The PDK used here is IHP SG13G2 with a modified .lib file: the timing, capacitance and power values were changed, while the .lef, .gds and wire RC files are unchanged. All results below are for the modified .lib, and differ from what the original PDK gives.

File: src/rtl/edge_event_array.sv
// Multi-channel edge-event unit: per-channel synchroniser, glitch filter and
// edge detector feeding event pulses, sticky status, saturating counters and an irq.
module edge_event_array #(
  parameter int unsigned CH          = 8,
  parameter int unsigned SYNC_STAGES = 2,
  parameter int unsigned FILT_W      = 4,
  parameter int unsigned CNT_W       = 8
) (
  input  logic                  clk,
  input  logic                  rst,
  input  logic [CH-1:0]         sig_in,
  input  logic [2*CH-1:0]       mode,
  input  logic [FILT_W-1:0]     filt_len,
  input  logic [CH-1:0]         clr,
  input  logic                  cnt_clr,
  output logic [CH-1:0]         edge_pulse,
  output logic [CH-1:0]         sticky,
  output logic [CH*CNT_W-1:0]   evt_cnt,
  output logic                  irq
);

  localparam int unsigned KW = FILT_W + 1;
  localparam logic [CNT_W-1:0] CNT_MAX = '1;

  logic [CH-1:0]             sync_q [SYNC_STAGES];
  logic [CH-1:0]             sync;
  logic [CH-1:0]             filt_lvl;
  logic [CH-1:0]             filt_lvl_nx;
  logic [CH-1:0][FILT_W-1:0] fcnt;
  logic [CH-1:0][FILT_W-1:0] fcnt_nx;
  logic [CH-1:0]             evt;
  logic [CH-1:0]             sticky_nx;
  logic [CH-1:0][CNT_W-1:0]  cnt_q;
  logic [CH-1:0][CNT_W-1:0]  cnt_nx;
  logic [KW-1:0]             k;

  assign sync    = sync_q[SYNC_STAGES-1];
  assign k       = (filt_len == '0) ? KW'(1) : KW'(filt_len);
  assign evt_cnt = cnt_q;

  // Synchroniser chain; stage 0 samples the asynchronous inputs
  always_ff @(posedge clk) begin
    if (rst) begin
      for (int s = 0; s < SYNC_STAGES; s++) sync_q[s] <= '0;
    end else begin
      sync_q[0] <= sig_in;
      for (int s = 1; s < SYNC_STAGES; s++) sync_q[s] <= sync_q[s-1];
    end
  end

  // Filter, edge qualification by mode, sticky and counter next-state
  always_comb begin
    filt_lvl_nx = filt_lvl;
    fcnt_nx     = fcnt;
    evt         = '0;
    sticky_nx   = sticky & ~clr;
    cnt_nx      = cnt_q;
    for (int i = 0; i < CH; i++) begin
      if (sync[i] == filt_lvl[i]) begin
        fcnt_nx[i] = '0;
      end else if ((KW'(fcnt[i]) + KW'(1)) >= k) begin
        filt_lvl_nx[i] = sync[i];
        fcnt_nx[i]     = '0;
        evt[i]         = sync[i] ? mode[2*i] : mode[2*i+1];
      end else begin
        fcnt_nx[i] = fcnt[i] + FILT_W'(1);
      end
      if (evt[i]) sticky_nx[i] = 1'b1;
      // A clear coincident with an event leaves that event counted
      if (cnt_clr) begin
        cnt_nx[i] = CNT_W'(evt[i]);
      end else if (evt[i] && (cnt_q[i] != CNT_MAX)) begin
        cnt_nx[i] = cnt_q[i] + CNT_W'(1);
      end
    end
  end

  always_ff @(posedge clk) begin
    if (rst) begin
      filt_lvl   <= '0;
      fcnt       <= '0;
      edge_pulse <= '0;
      sticky     <= '0;
      cnt_q      <= '0;
      irq        <= 1'b0;
    end else begin
      filt_lvl   <= filt_lvl_nx;
      fcnt       <= fcnt_nx;
      edge_pulse <= evt;
      sticky     <= sticky_nx;
      cnt_q      <= cnt_nx;
      irq        <= |sticky_nx;
    end
  end

endmodule
File: config.mk
export PLATFORM = ihp-sg13g2
export DESIGN_NAME = edge_event_array
export DESIGN_NICKNAME = d
export VERILOG_FILES = /design/src/rtl/edge_event_array.sv
export SDC_FILE = /design/constraint.sdc
export NUM_CORES = 1
export LEC_CHECK = 0
export BUFFER_PORTS_ARGS = -buffer_cell sg13g2_buf_4
export CORE_MARGIN = 25
export CORE_UTILIZATION = 35
export DETAILED_ROUTE_END_ITERATION = 8
export LIB_FILES = /design/modified/sg13g2_stdcell_typ_1p20V_25C.lib
export PLACE_DENSITY_LB_ADDON = 0.08
export SLEW_MARGIN = 20
export SYNTH_ARGS = -nofsm -noshare
export SYNTH_HDL_FRONTEND = slang
export SYNTH_SLANG_ARGS = --single-unit
File: constraint.sdc
create_clock -name clk -period 4 [get_ports clk]
set_input_delay 0 -clock clk [delete_from_list [all_inputs] [get_ports clk]]
set_output_delay 0 -clock clk [all_outputs]
set_load 0.02 [all_outputs]
File: ihp-sg13g2_excerpts/config.mk
# From ihp-sg13g2/config.mk (excerpt)
# A value set with ?= is a default, which the design's own settings replace.
export DONT_USE_CELLS += \
sg13g2_lgcp_1 \
sg13g2_sighold \
sg13g2_slgcp_1 \
sg13g2_dfrbp_2
export CORE_MARGIN ?= 17.5
export PLACE_DENSITY ?= 0.65
export MIN_ROUTING_LAYER    ?= Metal2
export MAX_ROUTING_LAYER    ?= Metal5
File: ihp-sg13g2_excerpts/tech.lef
# From ihp-sg13g2/lef/sg13g2_tech.lef (excerpt)
LAYER Metal1
  TYPE ROUTING ;
  DIRECTION HORIZONTAL ;
  PITCH 0.42 ;
  WIDTH 0.16 ;
END Metal1
LAYER Metal2
  TYPE ROUTING ;
  DIRECTION VERTICAL ;
  PITCH 0.48 ;
  WIDTH 0.20 ;
END Metal2
LAYER Metal3
  TYPE ROUTING ;
  DIRECTION HORIZONTAL ;
  PITCH 0.42 ;
  WIDTH 0.20 ;
END Metal3
LAYER Metal4
  TYPE ROUTING ;
  DIRECTION VERTICAL ;
  PITCH 0.48 ;
  WIDTH 0.20 ;
END Metal4
LAYER Metal5
  TYPE ROUTING ;
  DIRECTION HORIZONTAL ;
  PITCH 0.42 ;
  WIDTH 0.20 ;
END Metal5
# From ihp-sg13g2/lef/sg13g2_stdcell.lef (excerpt)
SITE CoreSite
  CLASS CORE ;
  SIZE 0.48 BY 3.78 ;
END CoreSite
File: ihp-sg13g2_excerpts/setRC.tcl
# From ihp-sg13g2/setRC.tcl (excerpt)
# Resistance in kohm and capacitance in pF, per um of wire. Final timing uses extracted values instead.
set_layer_rc -layer Metal2 -resistance 2.53519E-03 -capacitance 1.69121E-04
set_layer_rc -layer Metal3 -resistance 1.54329E-03 -capacitance 1.82832E-04
set_layer_rc -layer Metal4 -resistance 6.31424E-04 -capacitance 1.66454E-04
set_layer_rc -layer Metal5 -resistance 6.84051E-04 -capacitance 8.57431E-05
set_wire_rc -signal -resistance 2.07259E-03 -capacitance 1.73072E-04
set_wire_rc -clock -resistance 2.48603E-03 -capacitance 1.44812E-04
File: ihp-sg13g2_excerpts/modified/cells.lib
/* Modified .lib (not the original IHP SG13G2 values) */
/* Excerpt of the modified library that the flow read. Cells: for some kinds of gate, the type with
   the most total area after synthesis (run 1). Some cells of the worst setup path after layout (run
   1) are included. Some of that path's arcs have their delay table, with only the index points near
   the path's slews and loads. Further tables are examples, with their first few index points only.
   Other cells, attributes and tables are omitted. */
/* /design/modified/sg13g2_stdcell_typ_1p20V_25C.lib (modified) */
library (sg13g2_stdcell_typ_1p20V_25C) {
  delay_model : table_lookup;
  capacitive_load_unit (1,pf);
  leakage_power_unit : "1pW";
  time_unit : "1ns";
  voltage_unit : "1V";
  input_threshold_pct_fall : 50;
  input_threshold_pct_rise : 50;
  nom_voltage : 1.2;
  output_threshold_pct_fall : 50;
  output_threshold_pct_rise : 50;
  slew_lower_threshold_pct_fall : 20;
  slew_lower_threshold_pct_rise : 20;
  slew_upper_threshold_pct_fall : 80;
  slew_upper_threshold_pct_rise : 80;
  power_lut_template (POWER_7x7ds1) {
    variable_1 : input_transition_time;
    variable_2 : total_output_net_capacitance;
  }
  lu_table_template (TIMING_DELAY_7x7ds1) {
    variable_1 : input_net_transition;
    variable_2 : total_output_net_capacitance;
  }
  power_lut_template (passive_POWER_7x1ds1) {
    variable_1 : input_transition_time;
  }
  cell (sg13g2_a21oi_1) {
    area : 9.072;
    cell_leakage_power : 65.2519;
    pin (Y) {
      direction : "output";
      function : "!((A1*A2)+B1)";
      max_capacitance : 0.3;
      timing () {
        related_pin : "A1";
        timing_sense : negative_unate;
        timing_type : combinational;
        cell_rise (TIMING_DELAY_7x7ds1) {
          index_1 ("0.0966, 0.174, 0.3294");
          index_2 ("0.001, 0.0234");
          values ( \
            "0.065383, 0.190046", \
            "0.0780629, 0.214607", \
            "0.0938169, 0.257921" \
          );
        }
      }
    }
    pin (A1) {
      direction : "input";
      capacitance : 0.00337559;
    }
    pin (A2) {
      direction : "input";
      capacitance : 0.00341543;
    }
    pin (B1) {
      direction : "input";
      capacitance : 0.00322368;
    }
  }
  cell (sg13g2_and2_1) {
    area : 9.072;
    cell_leakage_power : 99.0792;
    pin (X) {
      direction : "output";
      function : "(A*B)";
      max_capacitance : 0.3;
      timing () {
        related_pin : "A";
        timing_sense : positive_unate;
        timing_type : combinational;
        cell_rise (TIMING_DELAY_7x7ds1) {
          index_1 ("0.0186, 0.0966, 0.174");
          index_2 ("0.001, 0.0234, 0.039");
          values ( \
            "0.0397785, 0.0810492, 0.107271", \
            "0.0590923, 0.100947, 0.127123", \
            "0.0717666, 0.114117, 0.140429" \
          );
        }
      }
    }
    pin (A) {
      direction : "input";
      capacitance : 0.00294937;
    }
    pin (B) {
      direction : "input";
      capacitance : 0.0029419;
    }
  }
  cell (sg13g2_buf_1) {
    area : 7.2576;
    cell_leakage_power : 68.3965;
    pin (X) {
      direction : "output";
      function : "A";
      max_capacitance : 0.3;
      timing () {
        related_pin : "A";
        timing_sense : positive_unate;
        timing_type : combinational;
        cell_rise (TIMING_DELAY_7x7ds1) {
          index_1 ("0.174, 0.3294, 0.6408, 1.263");
          index_2 ("0.0234, 0.039, 0.0648");
          values ( \
            "0.196396, 0.246494, 0.329221", \
            "0.23311, 0.283114, 0.365467", \
            "0.286359, 0.335935, 0.418183", \
            "0.362448, 0.411933, 0.493525" \
          );
        }
      }
    }
    pin (A) {
      direction : "input";
      capacitance : 0.00298767;
    }
  }
  cell (sg13g2_dfrbpq_1) {
    area : 48.9888;
    cell_leakage_power : 423.728;
    pin (Q) {
      direction : "output";
      function : "IQ";
      max_capacitance : 0.3;
      timing () {
        related_pin : "CLK";
        timing_sense : non_unate;
        timing_type : rising_edge;
        cell_fall (TIMING_DELAY_7x7ds1) {
          index_1 ("0.0186, 0.0966");
          index_2 ("0.0234, 0.039");
          values ( \
            "0.184024, 0.214483", \
            "0.217231, 0.247811" \
          );
        }
      }
    }
    pin (CLK) {
      direction : "input";
      capacitance : 0.00265889;
      internal_power () {
        rise_power (passive_POWER_7x1ds1) {
          index_1 ("0.0186, 0.0966");
          values ( \
            "0.00850604, 0.00820859" \
          );
        }
      }
    }
    pin (D) {
      direction : "input";
      capacitance : 0.00136284;
    }
    pin (RESET_B) {
      direction : "input";
      capacitance : 0.00488319;
    }
    ff (IQ,IQN) {
      clear : "RESET_B'";
      clocked_on : "CLK";
      next_state : "D";
    }
  }
  cell (sg13g2_inv_1) {
    area : 5.4432;
    cell_leakage_power : 37.1719;
    pin (Y) {
      direction : "output";
      function : "!(A)";
      max_capacitance : 0.3;
      timing () {
        related_pin : "A";
        timing_sense : negative_unate;
        timing_type : combinational;
        cell_rise (TIMING_DELAY_7x7ds1) {
          index_1 ("0.0186, 0.0966, 0.174");
          index_2 ("0.001, 0.0234, 0.039");
          values ( \
            "0.0125445, 0.0517871, 0.0781636", \
            "0.0242984, 0.0777012, 0.105129", \
            "0.0301702, 0.0982283, 0.128855" \
          );
        }
      }
    }
    pin (A) {
      direction : "input";
      capacitance : 0.00341227;
    }
  }
  cell (sg13g2_mux2_1) {
    area : 18.144;
    cell_leakage_power : 182.291;
    pin (X) {
      direction : "output";
      function : "(!S*A0)+(S*A1)";
      max_capacitance : 0.3;
      timing () {
        related_pin : "A0";
        timing_sense : positive_unate;
        timing_type : combinational;
        cell_rise (TIMING_DELAY_7x7ds1) {
          index_1 ("0.0186, 0.0966, 0.174");
          index_2 ("0.001, 0.0234");
          values ( \
            "0.0482127, 0.0913093", \
            "0.0698852, 0.113185", \
            "0.0846331, 0.128478" \
          );
        }
      }
    }
    pin (A0) {
      direction : "input";
      capacitance : 0.00367033;
    }
    pin (A1) {
      direction : "input";
      capacitance : 0.00380769;
    }
    pin (S) {
      direction : "input";
      capacitance : 0.00666641;
    }
  }
  cell (sg13g2_nand2_1) {
    area : 7.2576;
    pin (Y) {
      direction : "output";
      function : "!(A*B)";
      max_capacitance : 0.3;
      timing () {
        related_pin : "A";
        timing_sense : negative_unate;
        timing_type : combinational;
        cell_fall (TIMING_DELAY_7x7ds1) {
          index_1 ("0.0966, 0.174");
          index_2 ("0.001, 0.0234, 0.039");
          values ( \
            "0.0566364, 0.177191, 0.246289", \
            "0.0703768, 0.215282, 0.289103" \
          );
        }
      }
    }
    pin (A) {
      direction : "input";
      capacitance : 0.00412688;
    }
    pin (B) {
      direction : "input";
      capacitance : 0.00425871;
    }
  }
  cell (sg13g2_nand2b_1) {
    area : 9.072;
    cell_leakage_power : 99.0359;
    pin (Y) {
      direction : "output";
      function : "!(!A_N*B)";
      max_capacitance : 0.3;
    }
    pin (A_N) {
      direction : "input";
      capacitance : 0.00320632;
    }
    pin (B) {
      direction : "input";
      capacitance : 0.00432628;
    }
  }
  cell (sg13g2_nor2_1) {
    area : 7.2576;
    cell_leakage_power : 51.4126;
    pin (Y) {
      direction : "output";
      function : "!(A+B)";
      max_capacitance : 0.3;
      timing () {
        related_pin : "A";
        timing_sense : negative_unate;
        timing_type : combinational;
        cell_fall (TIMING_DELAY_7x7ds1) {
          index_1 ("0.0186, 0.0966");
          index_2 ("0.001, 0.0234");
          values ( \
            "0.0286676, 0.0873918", \
            "0.0586378, 0.140502" \
          );
        }
      }
      internal_power () {
        related_pin : "B";
        rise_power (POWER_7x7ds1) {
          index_1 ("0.0186, 0.0966");
          index_2 ("0.001, 0.0234, 0.039");
          values ( \
            "0.00161027, 0.00191146, 0.00191327", \
            "0.00155014, 0.00172886, 0.00175447" \
          );
        }
      }
    }
    pin (A) {
      direction : "input";
      capacitance : 0.00352719;
    }
    pin (B) {
      direction : "input";
      capacitance : 0.00338611;
    }
  }
  cell (sg13g2_o21ai_1) {
    area : 9.072;
    cell_leakage_power : 78.5168;
    pin (Y) {
      direction : "output";
      function : "!((A1+A2)*B1)";
      max_capacitance : 0.3;
      timing () {
        related_pin : "A2";
        timing_sense : negative_unate;
        timing_type : combinational;
        cell_rise (TIMING_DELAY_7x7ds1) {
          index_1 ("0.0186, 0.0966");
          index_2 ("0.0234, 0.039, 0.0648");
          values ( \
            "0.218528, 0.326973, 0.506119", \
            "0.254512, 0.363313, 0.542578" \
          );
        }
      }
    }
    pin (A1) {
      direction : "input";
      capacitance : 0.0034727;
    }
    pin (A2) {
      direction : "input";
      capacitance : 0.00344082;
    }
    pin (B1) {
      direction : "input";
      capacitance : 0.00330592;
    }
  }
  cell (sg13g2_or3_1) {
    area : 12.7008;
    cell_leakage_power : 80.4692;
    pin (X) {
      direction : "output";
      function : "(A+B+C)";
      max_capacitance : 0.3;
      timing () {
        related_pin : "B";
        timing_sense : positive_unate;
        timing_type : combinational;
        cell_fall (TIMING_DELAY_7x7ds1) {
          index_1 ("0.0186, 0.0966, 0.174");
          index_2 ("0.001, 0.0234, 0.039");
          values ( \
            "0.134512, 0.213249, 0.25298", \
            "0.164086, 0.243103, 0.283263", \
            "0.186027, 0.266706, 0.30713" \
          );
        }
      }
    }
    pin (A) {
      direction : "input";
      capacitance : 0.00308713;
    }
    pin (B) {
      direction : "input";
      capacitance : 0.00300788;
    }
    pin (C) {
      direction : "input";
      capacitance : 0.00285967;
    }
  }
  cell (sg13g2_tiehi) {
    area : 7.2576;
    cell_leakage_power : 48.7755;
    pin (L_HI) {
      direction : "output";
      function : "1";
    }
  }
  cell (sg13g2_xor2_1) {
    area : 14.5152;
    cell_leakage_power : 190.362;
    pin (X) {
      direction : "output";
      function : "(A^B)";
      max_capacitance : 0.3;
      timing () {
        related_pin : "A";
        timing_sense : non_unate;
        timing_type : combinational;
        cell_rise (TIMING_DELAY_7x7ds1) {
          index_1 ("0.0186, 0.0966, 0.174");
          index_2 ("0.001, 0.0234");
          values ( \
            "0.0610752, 0.198294", \
            "0.0908332, 0.232718", \
            "0.109044, 0.261695" \
          );
        }
      }
      internal_power () {
        related_pin : "B";
        rise_power (POWER_7x7ds1) {
          index_1 ("0.0186, 0.0966");
          index_2 ("0.001, 0.0234, 0.039");
          values ( \
            "0.00868321, 0.00817157, 0.00790706", \
            "0.00783166, 0.00776383, 0.00759293" \
          );
        }
      }
    }
    pin (A) {
      direction : "input";
      capacitance : 0.00620489;
    }
    pin (B) {
      direction : "input";
      capacitance : 0.00554646;
    }
  }
}
(results with the modified .lib)
Word level (Yosys, flattened, before mapping) --
Memory sizes are Yosys's and may differ from the RTL's. Cells that the tools add are included. W data, S select, Z words.
Operators by class: bitwise operators 12, muxes and demuxes 54, equality and inequality tests 16, reductions and logical operators 35, $lt $le $gt $ge 8, add/sub/neg operators 24
Operators with widths (count):
- $add A8 B1 Y8 const B | 8
- $ne A8 B8 Y1 const B | 8
- $mux W1 | 51
- $add A4 B1 Y5 const B | 8
- $ge A5 B4 Y1 | 8
- $add A4 B1 Y4 const B | 8
- $reduce_or A3 Y1 | 8
- $mux W8 | 2
- $reduce_and A2 Y1 | 8
- $reduce_bool A2 Y1 | 8
- $and A8 B8 Y8 | 1
- $eq A1 B1 Y1 | 8
- $logic_and A1 B1 Y1 | 8
- $not A1 Y1 | 8
- $not A8 Y8 | 1
- $reduce_or A8 Y1 | 1
- $logic_not A4 Y1 | 1
- $mux W4 | 1
- $or A1 B1 Y1 | 2
- $reduce_or A2 Y1 | 1
Storage, ports and cells: register bits 121, RAM bits 16, memories kept 1
Memory list:
- sync_q | depth 2, width 8, read ports 2, clocked after memory_dff 0, wr ports 2, RTL line 25 | logic [CH-1:0] sync_q [SYNC_STAGES];

Depth between registers and ports, before layout --
Gate-level depths: netlist (run 1).
word-level depth 8, gate-level depth with buffers 11

Worst setup path before layout (run 1) --
Ideal clock, no wire load.
kind register to register, start point reg fcnt[2] in the netlist's numbering, end point reg cnt_q (netlist bit evt_cnt[3]), data arrival time 1.288 ns, period minus slack after synthesis 1.389 ns, cell stages (with the launch flop) 9, library setup time 0.101 ns, path slack 2.611 ns, cell sequence dfrbpq_1 -> nand3_1 -> nor2_1 -> or3_1 -> o21ai_1 -> nor2b_2 -> buf_8 -> nand4_1 -> mux2_1
On the way: cells in the longest elaborated chain, start to end 5
RTL lines:
- start, declared | RTL line 29 | logic [CH-1:0][FILT_W-1:0] fcnt;
- start signal, assigned | RTL line 88 | fcnt <= fcnt_nx;
- $add A4 B1 Y5 | RTL line 61 | end else if ((KW'(fcnt[i]) + KW'(1)) >= k) begin
- $ge A5 B4 Y1 | RTL line 61
- $mux W1 | RTL line 61
- $mux W1 | RTL line 59 | if (sync[i] == filt_lvl[i]) begin
- $logic_and A1 B1 Y1 | RTL line 72 | end else if (evt[i] && (cnt_q[i] != CNT_MAX)) begin
- end signal, assigned | RTL line 91 | cnt_q <= cnt_nx;
- end, declared | RTL line 33 | logic [CH-1:0][CNT_W-1:0] cnt_q;
No other way between the ends. A chain may end at the register's enable or synchronous reset.

Worst setup path in the final report (run 1) --
start point reg fcnt[10] in the netlist's numbering, end point reg sticky[2]
On the way: cells in the longest elaborated chain, start to end 5
RTL lines:
- $add A4 B1 Y5 | RTL line 61
- $ge A5 B4 Y1 | RTL line 61
- $mux W1 | RTL line 61
- $mux W1 | RTL line 59
- $mux W1 | RTL line 68 | if (evt[i]) sticky_nx[i] = 1'b1;
- end signal, assigned | RTL line 90 | sticky <= sticky_nx;
- end, declared | RTL line 17 | output logic [CH-1:0] sticky,
No other way between the ends.

Cells and area after synthesis (run 1), for the excerpt's cell types --
Cells by type:
- dfrbpq_1 | count 137, total area 6711.5 um^2
- nor2_1 | count 107, total area 776.6 um^2
- xor2_1 | count 35, total area 508.0 um^2
- a21oi_1 | count 43, total area 390.1 um^2
- and2_1 | count 38, total area 344.7 um^2
- nand2b_1 | count 38, total area 344.7 um^2
- mux2_1 | count 17, total area 308.4 um^2
- o21ai_1 | count 31, total area 281.2 um^2
- or3_1 | count 16, total area 203.2 um^2
- nand2_1 | count 27, total area 196.0 um^2
- buf_1 | count 19, total area 137.9 um^2
- inv_1 | count 21, total area 114.3 um^2
- tiehi | count 1, total area 7.3 um^2
- types not in the excerpt (19) | count 255, total area 2744.6 um^2
- total | count 785, total area 13068.5 um^2

Worst setup path after layout (run 1), arc by arc --
Loads are pin plus wire capacitance. Wire resistance can move a delay away from a plain table lookup.
Start of the path: kind register to register, launch clock arrival 0.4826 ns
Arc by arc:
- dfrbpq_1 | arc CLK to Q, transitions rise to fall, input wire delay 0.0000 ns, input slew 0.0283 ns, load capacitance 0.0333 pF, arc delay 0.2071 ns
- nand3_1 | arc C to Y, transitions fall to rise, input wire delay 0.0004 ns, input slew 0.0945 ns, load capacitance 0.0151 pF, arc delay 0.1172 ns
- nor2_1 | arc A to Y, transitions rise to fall, input wire delay 0.0001 ns, input slew 0.0943 ns, load capacitance 0.0037 pF, arc delay 0.0677 ns
- or3_1 | arc B to X, transitions fall to fall, input wire delay 0.0000 ns, input slew 0.0418 ns, load capacitance 0.0089 pF, arc delay 0.1711 ns
- o21ai_1 | arc A2 to Y, transitions fall to rise, input wire delay 0.0001 ns, input slew 0.0530 ns, load capacitance 0.0451 pF, arc delay 0.3843 ns
- buf_1 | arc A to X, transitions rise to rise, input wire delay 0.0008 ns, input slew 0.4669 ns, load capacitance 0.0345 pF, arc delay 0.2918 ns
- nand2_1 | arc A to Y, transitions rise to fall, input wire delay 0.0002 ns, input slew 0.1702 ns, load capacitance 0.0125 pF, arc delay 0.1431 ns
- a21oi_1 | arc A1 to Y, transitions fall to rise, input wire delay 0.0002 ns, input slew 0.1130 ns, load capacitance 0.0027 pF, arc delay 0.0777 ns
- dlygate4sd3_1 | arc A to X, transitions rise to rise, input wire delay 0.0000 ns, input slew 0.0646 ns, load capacitance 0.0025 pF, arc delay 0.4303 ns
At the end point: data arrival time 2.3746 ns, data required time 4.3784 ns, path slack 2.0038 ns

(results with the modified .lib)
==> flow_summary.toml, run 1 <==
[outcome]
run_status = "finished with violations"
violations = "max-fanout violations"

[global_routing]
grt_max_degree = 17
antenna_found_initial = 0
gr-total-overflow = 0
grtUsageTotal_pct = 5.991
grt_pass1_vias = 6163
grt_first_pass_wirelength_um = 40810

[worst_hold_path]
hold_start = "mode[11]"
hold_path_class = "input port to register"

[setup_path]
reg2reg_slack_ns = 2.00
crit_type = "register to register"
critPathMaxFanout = 7
cpMaxStageDelayCell = "dlygate4sd3_1"
path_cells = "nand3_1 > nor2_1 > or3_1 > o21ai_1 > buf_1 > nand2_1 > a21oi_1 > dlygate4sd3_1"
crit_start = "fcnt[10]$_SDFF_PP0_"
max_stage_delay_ns = 0.43
r2r-start = "fcnt[10]$_SDFF_PP0_"
worstSetupEndpointType = "register"
crit_arrival_ns = 2.37
critPathLaunchType = "register"
worstPathRequired_ns = 4.38

[synthesis]
netlist_area_sq_um = 13070
synth_warnings = 1
syn_area_per_cell_sq_um = 16.65
ys_types = 32
syn_inst = 785
ys_seq_elements = 137
ys.flop_type = "dfrbpq_1"
synth-seq-area-share_pct = 51.36

[floorplanning]
taps = 0
initial_utilization_pct = 35.93
io_pins = 120
core_sq_um = 36380
core.rowCount = 50
die_area_sq_um = 59160
die_width_um = 243.2
die_y_um = 243.2

[clock_tree]
cts_hold_buf = 36
cts.root.buffer_cell = "buf_8"
post_cts.repair.setup_buffers = 0
cts_resized = 0
cts_max_level = 5
cts.clk_slew.worst_paths_ns = 0.03
clock_sinks = 137
cts.path.max_buffers = 3
clk_latency_ns = 0.48
cts_tree = "done"
cts_buffers = 49

[route]
vias = 5866
first_pass_iters = 4
wl_um = 26160
drtIter0Drc = 172
vias_per_cell = 5.177
routedWlPerCell_um = 23.09
drc = 0
postRouteAntennaNets = 0

[place]
gp_congestion = 0.5104
place_ws_ns = 1.892
dp_hpwl_um = 20010
portBuffers = 119

[sta]
skew_ns = 0.006561
fin_crit_ns = 1.996
fin_tns_setup_ns = 0
rsz0062_at_grt = "false"
setup_ws_ns = 2.004
period_share_pct = 49.91
hold_viol = 0
drv_slew = 0
setup_viol = 0
max_freq_ghz = 0.5009
drv_fanout = 1
worst_slew_pin_slew_ns = 0.5337
slew_headroom_pct = 78.71

[final_layout]
area_delta_synth_final_pct = 36.53
antenna_cells = 0
nNetsFinal = 1165
final_cell_mix = "dfrbpq_1, tiehi, buf_4"
drive_gt1_share_pct = 15.36

[pwr]
p_leak_nw = 1025
power_density_nw_per_um2 = 180.5
ir_drop_v = 0.004767
power.total_mw = 3.220

[job]
maxCapViolCount = 0
## path summary, 6_finish.rpt
path / to / cells past startpoint
worst max register to register: sticky[2]$_SDFF_PP0_ / 8
worst min-delay path: evt_cnt[40]$_SDFFE_PP0P_ / 5
worst min register to register: sync_q[0][12]$_SDFF_PP0_ / 1
worst max-delay path: sticky[2]$_SDFF_PP0_ / 8
## where the power goes
| part | internal (mW) | switching [mW] | total (mW) |
|---|---|---|---|
| logic | 0.0546 | 0.0767 | 0.131 |
| registers | 1.44 | 0.00520 | 1.44 |
| clock network | 1.08 | 0.561 | 1.65 |
| total | 2.58 | 0.643 | 3.22 |
## flip-flops by register name (all words and copies together), names as in the netlist
name and count:
sticky 8, fcnt 32, evt_cnt 64, filt_lvl 8
edge_pulse 8, sync_q 16, irq 1
## critical path: cells and delay by family, from the launching register on
kind            cells  cell delay (ns)
simple gates        4             0.50
buf+inv             2             0.72
flops               1             0.21
compound gates      2             0.46
## cell type report
cell class              instances  area (sq um)
fillers                      2169         18540
flip-flops and latches        137          6711
multi-input cells             592          5899
repair buffers                188          2555
clock buffers                  58          1569
tie cells                     137         994.3
inverters                      21         114.3
## synth_stat cells, types with 3 or more instances
cell type    n  area, sq um
a21o_1       7        88.91
a21oi_1     43        390.1
a22oi_1     16        173.6
and2_1      38        344.7
and3_1      21        266.7
and4_1       3        43.55
buf_1       19        137.9
buf_2       10        90.72
buf_8        4        94.35
dfrbpq_1   137         6711
inv_1       21        114.3
mux2_1      17        308.4
nand2_1     27        196.0
nand2b_1    38        344.7
nand3_1     30        272.2
nand4_1     24        261.3
nor2_1     107        776.6
nor2b_1     56        508.0
nor3_1      35        317.5
nor4_1       5        54.43
o21ai_1     31        281.2
or2_1       11        99.79
or3_1       16        203.2
xnor2_1     24        348.4
xor2_1      35        508.0
## metrics by stage
step | instances | hold slack, ns | cell area (sq um) | util (%)
finish | 1133 | 0.02864 | 17840 | 49.05
global route | 1133 | 0.02551 | 17840 | 49.05
CTS | 1133 | 0.006952 | 17840 | 49.05
detailed placement | 1039 | 0.1680 | 15690 | 43.12
global placement | 1039 | 0.1685 | 15690 | 43.12
floorplan | 921 | 0.09335 | 14060 | -
## kinds of logic after synthesis
kind of cell	Yosys count	share of synthesized area [%]
multiplexers	17	2.360
AO/OA/AOI/OAI	97	7.146
AND/OR/NAND/NOR	419	29.07
flip-flops	137	51.36
XOR/XNOR	59	6.553
buffers and inverters	55	3.457
other	1	0.05553
## per-layer routing
metal	track usage [%]	routed length, um
Metal2	14.48	14100
Metal5	0	0
Metal4	0	179
Metal3	9.934	11880
Power figures use the tool's default switching activity.
==> run 2, diff against run 1 <==
==> constraint.sdc (replaced) <==
create_clock -name clk -period 1.9 [get_ports clk]
set_input_delay 0 -clock clk [delete_from_list [all_inputs] [get_ports clk]]
set_output_delay 0 -clock clk [all_outputs]
set_load 0.02 [all_outputs]
(results with the modified .lib)
==> run 2 against run 1 <==
The run still ends with max-fanout violations unresolved. Worst hold slack worse by 0.026 ns. Largest cell class unchanged. Critical path type unchanged. Critical endpoint is now sticky[6]$_SDFF_PP0_. Sequential power is 110% higher. Largest power group unchanged. Die area stayed put. First-iteration DRC count is 30% higher.
==> flow_summary.toml, run 2 (synthesis results as in run 1) <==
[route]
wl_um = 26310
wl_metal2_um = 14470
route.metal3.wl_um = 11700
drtIter0Drc = 224
drc = 0
wl_metal4_um = 142
vias = 5931
vias_per_cell = 5.171
routedWlPerCell_um = 22.93
first_pass_iters = 4
postRouteAntennaNets = 0

[floorplanning]
core.rowCount = 50
die_width_um = 243.2
io_pins = 120
die_y_um = 243.2
taps = 0
die_area_sq_um = 59160
core_sq_um = 36380
initial_utilization_pct = 35.93

[setup_path]
reg2reg_depth = 9
critPathLaunchType = "register"
reg2reg_slack_ns = 0.16
path_buf_inv = 3
worstPathRequired_ns = 2.28
crit_start = "fcnt[26]$_SDFF_PP0_"
crit_arrival_ns = 2.12
path_cells = "nand3_1 > nor2_1 > or3_1 > o21ai_1 > buf_4 > buf_1 > nand2_1 > a21oi_1 > dlygate4sd3_1"
crit_cells = 9
crit_type = "register to register"
critPathMaxFanout = 8
max_stage_delay_ns = 0.42
r2r-end = "sticky[6]$_SDFF_PP0_"
r2r-start = "fcnt[26]$_SDFF_PP0_"
critical-path-top-delay-family = "buffers and inverters"
setup.worst_path.end = "sticky[6]$_SDFF_PP0_"
cpMaxStageDelayCell = "dlygate4sd3_1"
worstSetupEndpointType = "register"

[clock_tree]
cts.clk_slew.worst_paths_ns = 0.03
clk_latency_ns = 0.49
cts.path.max_buffers = 3
clock_sinks = 137
cts_tree = "done"
cts.root.buffer_cell = "buf_8"
cts_max_level = 5
cts_buffers = 49

[place]
gp_congestion = 0.5089
dp_hpwl_um = 20620
portBuffers = 119
place_ws_ns = 0.1599
postPlaceCellArea_sq_um = 15890

[pwr]
power_density_nw_per_um2 = 376.9
ir_drop_v = 0.005955
p_leak_nw = 1025

[final_layout]
final_cell_mix = "dfrbpq_1, tiehi, buf_4"
area_delta_synth_final_pct = 37.87
drive_gt1_share_pct = 16.30
nNetsFinal = 1179
final_area_sq_um = 18020
antenna_cells = 0
largest_reg_flops = 64

[global_routing]
grt_first_pass_wirelength_um = 41780
grt_max_degree = 17
gr-total-overflow = 0
antenna_found_initial = 0
grt_pass1_vias = 6274
grtUsageTotal_pct = 6.130

[job]
maxCapViolCount = 0

[sta]
period_share_pct = 91.70
hold_viol = 0
worst_slew_pin_slew_ns = 0.5076
fin_crit_ns = 1.742
drv_fanout = 1
setup_ws_ns = 0.1576
max_freq_ghz = 0.5739
skew_ns = 0.007566
drv_slew = 0
fin_tns_setup_ns = 0
slew_headroom_pct = 79.76
setup_viol = 0

[worst_hold_path]
hold_path_class = "input port to register"

[outcome]
run_status = "finished with violations"
violations = "max-fanout violations"
[run 2: cell count changes in the layout (fill, tap and decap cells not counted)]
cell and change:
buf_1 +3, dlygate4sd3_1 -2, buf_2 +7, buf_4 +2
buf_8 +4
[run 2: stage by stage]
stage	power, mW	cells	hold WS, ns	util [%]
floorplan	3.222	921	0.09335	-
global placement	3.319	1055	0.1675	43.67
detailed placement	3.319	1055	0.1679	43.67
CTS	6.851	1147	0.001032	49.51
global route	7.041	1147	0.04258	49.53
finish	6.790	1147	0.002463	49.53
[run 2: what timing repair did]
action	CTS	global route
hold buffers	34	0
endpoints found under the hold margin	46	0
resized for setup	0	2
setup buffers	0	0
endpoints found under the setup margin	0	1
[run 2: worst min-delay path by stage]
stage | depth (start not counted) | endpoint | from
after floorplan | 1 | sync_q[0][0]$_SDFF_PP0_ | sig_in[0]
after global routing | 5 | evt_cnt[56]$_SDFFE_PP0P_ | mode[15]
final | 5 | evt_cnt[16]$_SDFFE_PP0P_ | mode[4]
after detailed placement | 2 | sync_q[0][4]$_SDFF_PP0_ | sig_in[4]
after CTS | 5 | evt_cnt[16]$_SDFFE_PP0P_ | mode[4]
after global placement | 2 | sync_q[0][3]$_SDFF_PP0_ | sig_in[3]
[run 2: power breakdown]
group,total [mW],internal [mW],switching (mW)
logic,0.287,0.123,0.164
clock network,3.47,2.28,1.18
registers,3.04,3.03,0.0111
[run 2: layout make-up]
type                    instances  area, sq um
fillers                      2147        18360
flip-flops and latches        137         6711
multi-input cells             592         5899
repair buffers                202         2731
clock buffers                  58         1569
tie cells                     137        994.3
inverters                      21        114.3
[run 2: worst register-to-register path, stage by stage (launching register included)]
cell	delay, ns
dfrbpq_1	0.20
nand3_1	0.11
nor2_1	0.06
or3_1	0.17
o21ai_1	0.18
buf_4	0.21
buf_1	0.12
nand2_1	0.09
a21oi_1	0.07
dlygate4sd3_1	0.42
[run 2: per-layer routing]
layer	track usage, %	vias to the layer above	share of wire [%]
Metal1	-	3350	-
Metal3	9.788	46	44
Metal5	0	-	0
Metal4	0	0	0.54
Metal2	15.30	2535	55
